==> config.mk <==
export PLATFORM = ihp-sg13g2
export DESIGN_NAME = nmt_context_bank
export DESIGN_NICKNAME = d
export VERILOG_FILES = /design/src/rtl/nmt_pkg.sv /design/src/rtl/nmt_ctx_alloc.sv /design/src/rtl/nmt_context_bank.sv
export SDC_FILE = /design/constraint.sdc
export NUM_CORES = 2
export LEC_CHECK = 0
export BUFFER_PORTS_ARGS = -buffer_cell sg13g2_buf_4
export CORE_ASPECT_RATIO = 0.9
export CORE_MARGIN = 20
export CORE_UTILIZATION = 30
export CTS_CLUSTER_DIAMETER = 80
export DETAILED_ROUTE_END_ITERATION = 6
export PLACE_DENSITY = 0.53
export SYNTH_ARGS = -nofsm -noshare
export SYNTH_HDL_FRONTEND = slang
export SYNTH_SLANG_ARGS = --single-unit
==> constraint.sdc <==
create_clock -name clk -period 10.35 [get_ports clk]
set_clock_uncertainty 0.2 [all_clocks]
set_input_delay 2.07 -clock clk [delete_from_list [all_inputs] [get_ports clk]]
set_output_delay 2.07 -clock clk [all_outputs]
set_load 0.01 [all_outputs]
==> src/rtl/nmt_pkg.sv <==
// Shared widths and storage types for the thread-context bank.
package nmt_pkg;

    localparam int NMT_NUM_FIELDS = 15;
    localparam int NMT_DATA_W     = 32;
    localparam int NMT_ADDR_W     = 32;

    typedef logic [NMT_NUM_FIELDS-1:0][NMT_DATA_W-1:0] nmt_fields_t;

    typedef struct packed {
        logic                  valid;
        logic [NMT_ADDR_W-1:0] tag;
        nmt_fields_t           fields;
    } nmt_entry_t;

endpackage

==> src/rtl/nmt_ctx_alloc.sv <==
// Combinational tag lookup for NUM_Q addresses plus lowest-free-slot pick.
// Slots released this cycle by lookups flagged in rel_en count as free.
module nmt_ctx_alloc
    import nmt_pkg::*;
#(
    parameter int NUM_CTX = 4,
    parameter int ADDR_W  = NMT_ADDR_W,
    parameter int NUM_Q   = 3,
    localparam int IDX_W  = (NUM_CTX > 1) ? $clog2(NUM_CTX) : 1
) (
    input  logic [NUM_CTX-1:0]             valid,
    input  logic [NUM_CTX-1:0][ADDR_W-1:0] tags,
    input  logic [NUM_Q-1:0][ADDR_W-1:0]   addr,
    input  logic [NUM_Q-1:0]               rel_en,
    output logic [NUM_Q-1:0]               hit,
    output logic [NUM_Q-1:0][IDX_W-1:0]    match_idx,
    output logic [IDX_W-1:0]               free_idx,
    output logic                           free_ok
);

    logic [NUM_Q-1:0][NUM_CTX-1:0] mvec;
    logic [NUM_CTX-1:0]            avail;

    for (genvar q = 0; q < NUM_Q; q++) begin : g_q
        for (genvar i = 0; i < NUM_CTX; i++) begin : g_i
            assign mvec[q][i] = valid[i] && (tags[i] == addr[q]);
        end
    end

    // Tags are unique, so at most one bit per lookup is set.
    always_comb begin
        hit       = '0;
        match_idx = '0;
        for (int q = 0; q < NUM_Q; q++) begin
            for (int i = 0; i < NUM_CTX; i++) begin
                if (mvec[q][i]) begin
                    hit[q]       = 1'b1;
                    match_idx[q] = IDX_W'(i);
                end
            end
        end
    end

    always_comb begin
        avail = ~valid;
        for (int q = 0; q < NUM_Q; q++) begin
            if (rel_en[q]) avail = avail | mvec[q];
        end
    end

    always_comb begin
        free_ok  = |avail;
        free_idx = '0;
        for (int i = NUM_CTX - 1; i >= 0; i--) begin
            if (avail[i]) free_idx = IDX_W'(i);
        end
    end

endmodule

==> src/rtl/nmt_context_bank.sv <==
// Save/restore bank of pipeline-register contexts keyed by thread tag.
// Restores read pre-edge contents and consume the entry.
module nmt_context_bank
    import nmt_pkg::*;
#(
    parameter int NUM_CTX    = 4,
    parameter int NUM_FIELDS = NMT_NUM_FIELDS,
    parameter int DATA_W     = NMT_DATA_W,
    parameter int ADDR_W     = NMT_ADDR_W,
    localparam int OCC_W     = $clog2(NUM_CTX + 1)
) (
    input  logic                                clk,
    input  logic                                rst,
    input  logic                                ctx_switch,
    input  logic [ADDR_W-1:0]                   save_addr,
    input  logic [ADDR_W-1:0]                   restore_addr,
    input  logic [NUM_FIELDS-1:0][DATA_W-1:0]   live_in,
    input  logic                                free_valid,
    input  logic [ADDR_W-1:0]                   free_addr,
    output logic [NUM_FIELDS-1:0][DATA_W-1:0]   ctx_out,
    output logic                                restore_valid,
    output logic                                restore_miss,
    output logic                                overflow,
    output logic [OCC_W-1:0]                    occupancy,
    output logic                                full
);

    localparam int IDX_W = (NUM_CTX > 1) ? $clog2(NUM_CTX) : 1;

    nmt_entry_t                     tbl [NUM_CTX];
    logic [NUM_CTX-1:0]             valid_vec, valid_nxt;
    logic [NUM_CTX-1:0][ADDR_W-1:0] tag_vec;
    logic [2:0][ADDR_W-1:0]         lk_addr;
    logic [2:0]                     lk_rel, hit;
    logic [2:0][IDX_W-1:0]          match_idx;
    logic [IDX_W-1:0]               free_idx, wr_idx;
    logic                           free_ok, save_blk, wr_en, ovf_nxt;
    logic [OCC_W-1:0]               occ_nxt;

    always_comb begin
        for (int i = 0; i < NUM_CTX; i++) begin
            valid_vec[i] = tbl[i].valid;
            tag_vec[i]   = tbl[i].tag;
        end
    end

    // Lookup 0 = save, 1 = restore, 2 = free; restore and free release slots.
    assign lk_addr = {free_addr, restore_addr, save_addr};
    assign lk_rel  = {free_valid, ctx_switch, 1'b0};

    nmt_ctx_alloc #(
        .NUM_CTX (NUM_CTX),
        .ADDR_W  (ADDR_W),
        .NUM_Q   (3)
    ) u_alloc (
        .valid     (valid_vec),
        .tags      (tag_vec),
        .addr      (lk_addr),
        .rel_en    (lk_rel),
        .hit       (hit),
        .match_idx (match_idx),
        .free_idx  (free_idx),
        .free_ok   (free_ok)
    );

    // Clears go first so a save may land in a slot released this cycle;
    // a free of the saved tag suppresses the save entirely.
    always_comb begin
        save_blk  = free_valid && (free_addr == save_addr);
        valid_nxt = valid_vec;
        wr_en     = 1'b0;
        wr_idx    = match_idx[0];
        ovf_nxt   = 1'b0;
        if (ctx_switch && hit[1]) valid_nxt[match_idx[1]] = 1'b0;
        if (free_valid && hit[2]) valid_nxt[match_idx[2]] = 1'b0;
        if (ctx_switch && !save_blk) begin
            if (hit[0]) begin
                wr_en = 1'b1;
            end else if (free_ok) begin
                wr_en  = 1'b1;
                wr_idx = free_idx;
            end else begin
                ovf_nxt = 1'b1;
            end
        end
        if (wr_en) valid_nxt[wr_idx] = 1'b1;
        occ_nxt = '0;
        for (int i = 0; i < NUM_CTX; i++) occ_nxt = occ_nxt + OCC_W'(valid_nxt[i]);
    end

    always_ff @(posedge clk or posedge rst) begin
        if (rst) begin
            for (int i = 0; i < NUM_CTX; i++) tbl[i].valid <= 1'b0;
        end else begin
            for (int i = 0; i < NUM_CTX; i++) begin
                tbl[i].valid <= valid_nxt[i];
                if (wr_en && wr_idx == IDX_W'(i)) begin
                    tbl[i].tag    <= save_addr;
                    tbl[i].fields <= live_in;
                end
            end
        end
    end

    always_ff @(posedge clk or posedge rst) begin
        if (rst) begin
            ctx_out       <= '0;
            restore_valid <= 1'b0;
            restore_miss  <= 1'b0;
            overflow      <= 1'b0;
            occupancy     <= '0;
        end else begin
            restore_valid <= ctx_switch && hit[1];
            restore_miss  <= ctx_switch && !hit[1];
            overflow      <= ovf_nxt;
            occupancy     <= occ_nxt;
            if (ctx_switch && hit[1]) ctx_out <= tbl[match_idx[1]].fields;
        end
    end

    assign full = (occupancy == OCC_W'(NUM_CTX));

endmodule

==> metrics.yaml <==
wl_metal4_microns: 10400
cp.required_ns: 10.55
wl_metal3_microns: 255300
grt_pass1_wl_microns: 724300
track_usage_pct: 8.002
seq_power_share_pct: 57.2
antenna_found_initial: 6
yosysSeqAreaShare_pct: 56.65
synth_top_area_cell: "dfrbpq_1"
dr.pass1.iters: 5
layout_common_cells: "2,538 x dfrbpq_1, 2,528 x mux2_1, 2,048 x tiehi"
io_pins: 1067
ys_top_cells_by_area: "dfrbpq_1 57%, mux2_1 21%, nand2_1 4.8%, o21ai_1 4.0%, buf_1 2.4%"
p_int_mw: 22.50
cts_tree: "done"
root_buffer: "buf_16"
swShare_pct: 16.42
row_count: 213
cp_data_arrival_time_ns: 6.18
timing.final.ws_setup_ns: 4.374
grt_max_degree: 17
fmax_ghz: 0.1673
route.vias.total: 75940
ir_worst_vdd_mv: 6.650
power_frac_clock_pct: 36.1
maxSlewHeadroom_pct: 54.04
cts_made_buffers: 399
die_h_microns: 851.4
cellPowerDensity_nw_per_um2: 103.1
rsz0062_at_grt: "false"
end_kind: "register"
hold_violations: 0
initial_core_util_pct: 30.26
final_area_sq_um: 261500
drive_gt1_share_pct: 12.01
cp_max_fo: 8
core_region_area_sq_um: 725400
drt-metal2-wl_microns: 250300
post-route-min-period_ns: 5.976
finalSetupViolCount: 0
drt_first_iter_violations: 3117
dp_hpwl_microns: 413700
viasPerCell: 5.733
dpl_cell_area_sq_um: 240100
synth_seq_cells: 2538
gp_congestion: 0.5588
cts.clk_slew.worst_paths_ns: 0.03
ys_types: 33
routedWlPerCell_microns: 39.08
fillers: 44350
drc: 0
place_inst: 12740
final_max_slew_viol_count: 0
syn_area_sq_um: 219500
areaGrowthSynthToFinish_pct: 19.13
layout.nets: 13730
cts_setup_buffers: 0
synth_top_area_share_pct: 56.65
avgSynthCellArea_sq_um: 22.03
die_area_sq_um: 801700
dpl_worst_slack_ns: 3.622
wl_microns: 517700
worstMarginPinSlew_ns: 1.152
clockBufferDepth: 4
maxCapViolCount: 0
p_switching_mw: 4.426
worstHoldPathType: "register to register"
p_leak_nw: 30910
htreeDepth: 6
ant_nets: 0
worst_setup_path_start_kind: "input port"
die_w_microns: 941.6
fanout_violations: 4
tns_ns: 0
tap_cells: 0
violations: "max-fanout violations"
clock_sinks: 2538
yosysWarnings: 5
grt_pass1_vias: 83580
pwr-share-comb_pct: 6.7
clock_latency_ns: 0.57
crit_type: "input port to register"
grt.overflow.total: 0
portBuffers: 1066
final_common_cell: "dfrbpq_1"
status: "complete, but fails checks"
synth_cells: 9963
finalCritPeriodShare_pct: 57.74
instances_no_fill: 13250
hold_ws_ns: 0.08230
==> final cells by class <==
cell class	instances	area (sq um)	share of cell area, %
Tie cell	2048	14860	5.685
Sequential cell	2538	124300	47.55
Antenna cell	1	5.443	0.002082
Clock buffer	464	20920	8.000
Inverter	14	78.02	0.02984
Timing Repair Buffer	2091	23060	8.818
Multi-Input combinational cell	6055	77980	29.83
Clock inverter	34	223.2	0.08536
==> logic make-up (layout without fill, tap and decap cells) <==
logic type | Yosys count | after routing | synth area share (%)
other | 1 | 2049 | 0.003307
buffers and inverters | 1369 | 2603 | 7.815
xor gates and xnor gates | 415 | 415 | 2.745
and+or+nand+nor | 2133 | 2133 | 7.821
muxes | 2528 | 2528 | 20.90
DFF | 2538 | 2538 | 56.65
AOI/OAI and AO/OA | 979 | 979 | 4.066
==> power groups by stage <==
| stage | clock network (mW) | logic [mW] | registers [mW] |
|---|---|---|---|
| floorplan | 0 | 1.58 | 15.3 |
| global placement | 0 | 1.77 | 15.5 |
| finish | 9.74 | 1.81 | 15.4 |
| detailed placement | 0 | 1.78 | 15.5 |
| CTS | 9.79 | 1.79 | 15.4 |
| global route | 10.2 | 1.98 | 15.5 |
==> cells in the mapped netlist, drive strengths merged <==
library cell and n:
a221oi 3, nand3b 2, nand2 1447, nor2 10, or4 4, tiehi 1, o21ai 968, a21o 4
xnor2 307, nand3 504, inv 14, nand2b 4, and4 3, xor2 108, dfrbpq 2538, nor4 46
nor3 13, mux2 2528, nand4 81, and2 11, or2 5, a21oi 4, buf 1355, nor2b 1
and3 2
==> critical path, stage by stage <==
cell and delay (ns):
buf_4 0.07, buf_1 0.23, xor2_1 0.14, nor4_2 0.25, nand4_1 0.37, or4_1 0.35, and2_1 0.10, a21o_1 0.15
a21oi_2 0.10, nand4_1 0.75, buf_2 0.34, buf_1 0.15, buf_1 0.18, buf_1 0.23, buf_1 0.26, buf_1 0.25
mux2_1 0.18
==> through the flow <==
step / power, mW / utilization (%)
2_1_floorplan: 16.87 / -
3_3_place_gp: 17.30 / 33.11
3_5_place_dp: 17.30 / 33.11
6_report: 26.96 / 36.04
5_1_grt: 27.67 / 36.04
4_1_cts: 27.01 / 36.02
==> worst paths after layout <==
| check | startpoint | endpoint | slack [ns] | cells past startpoint |
|---|---|---|---|---|
| worst max-delay path | save_addr[25] | tbl[300]$_DFFE_PP_ | 4.37 | 17 |
| max in group asynchronous | rst | ctx_out[476]$_DFFE_PP0P_ | 5.61 | 12 |
| worst min-delay path | ctx_out[4]$_DFFE_PP0P_ | ctx_out[4]$_DFFE_PP0P_ | 0.08 | 2 |
| worst max register to register | tag_vec[63]$_DFFE_PP_ | ctx_out[397]$_DFFE_PP0P_ | 5.85 | 14 |
| worst min register to register | ctx_out[4]$_DFFE_PP0P_ | ctx_out[4]$_DFFE_PP0P_ | 0.08 | 2 |
| min in group asynchronous | rst | ctx_out[172]$_DFFE_PP0P_ | 1.59 | 2 |
==> flip-flops by register name, summed over array words and instances (netlist names) <==
name / count
restore_miss: 1
occupancy: 3
tag_vec: 128
tbl: 1924
restore_valid: 1
ctx_out: 480
overflow: 1
==> routing by layer <==
| metal | vias to the layer above | GRT usage, % | share of wire (%) |
|---|---|---|---|
| Metal1 | 40160 | - | - |
| Metal2 | 34840 | 17.33 | 48 |
| Metal3 | 874 | 14.54 | 49 |
| Metal4 | 60 | 0.2364 | 2.0 |
| Metal5 | - | 0.07953 | 0.33 |
==> timing repair <==
| item | CTS | global route |
|---|---|---|
| hold endpoints to repair | 0 | 5 |
| hold buffers | 0 | 10 |
| gates resized for setup | 0 | 0 |
No activity file was read; power rests on OpenSTA's default activity.
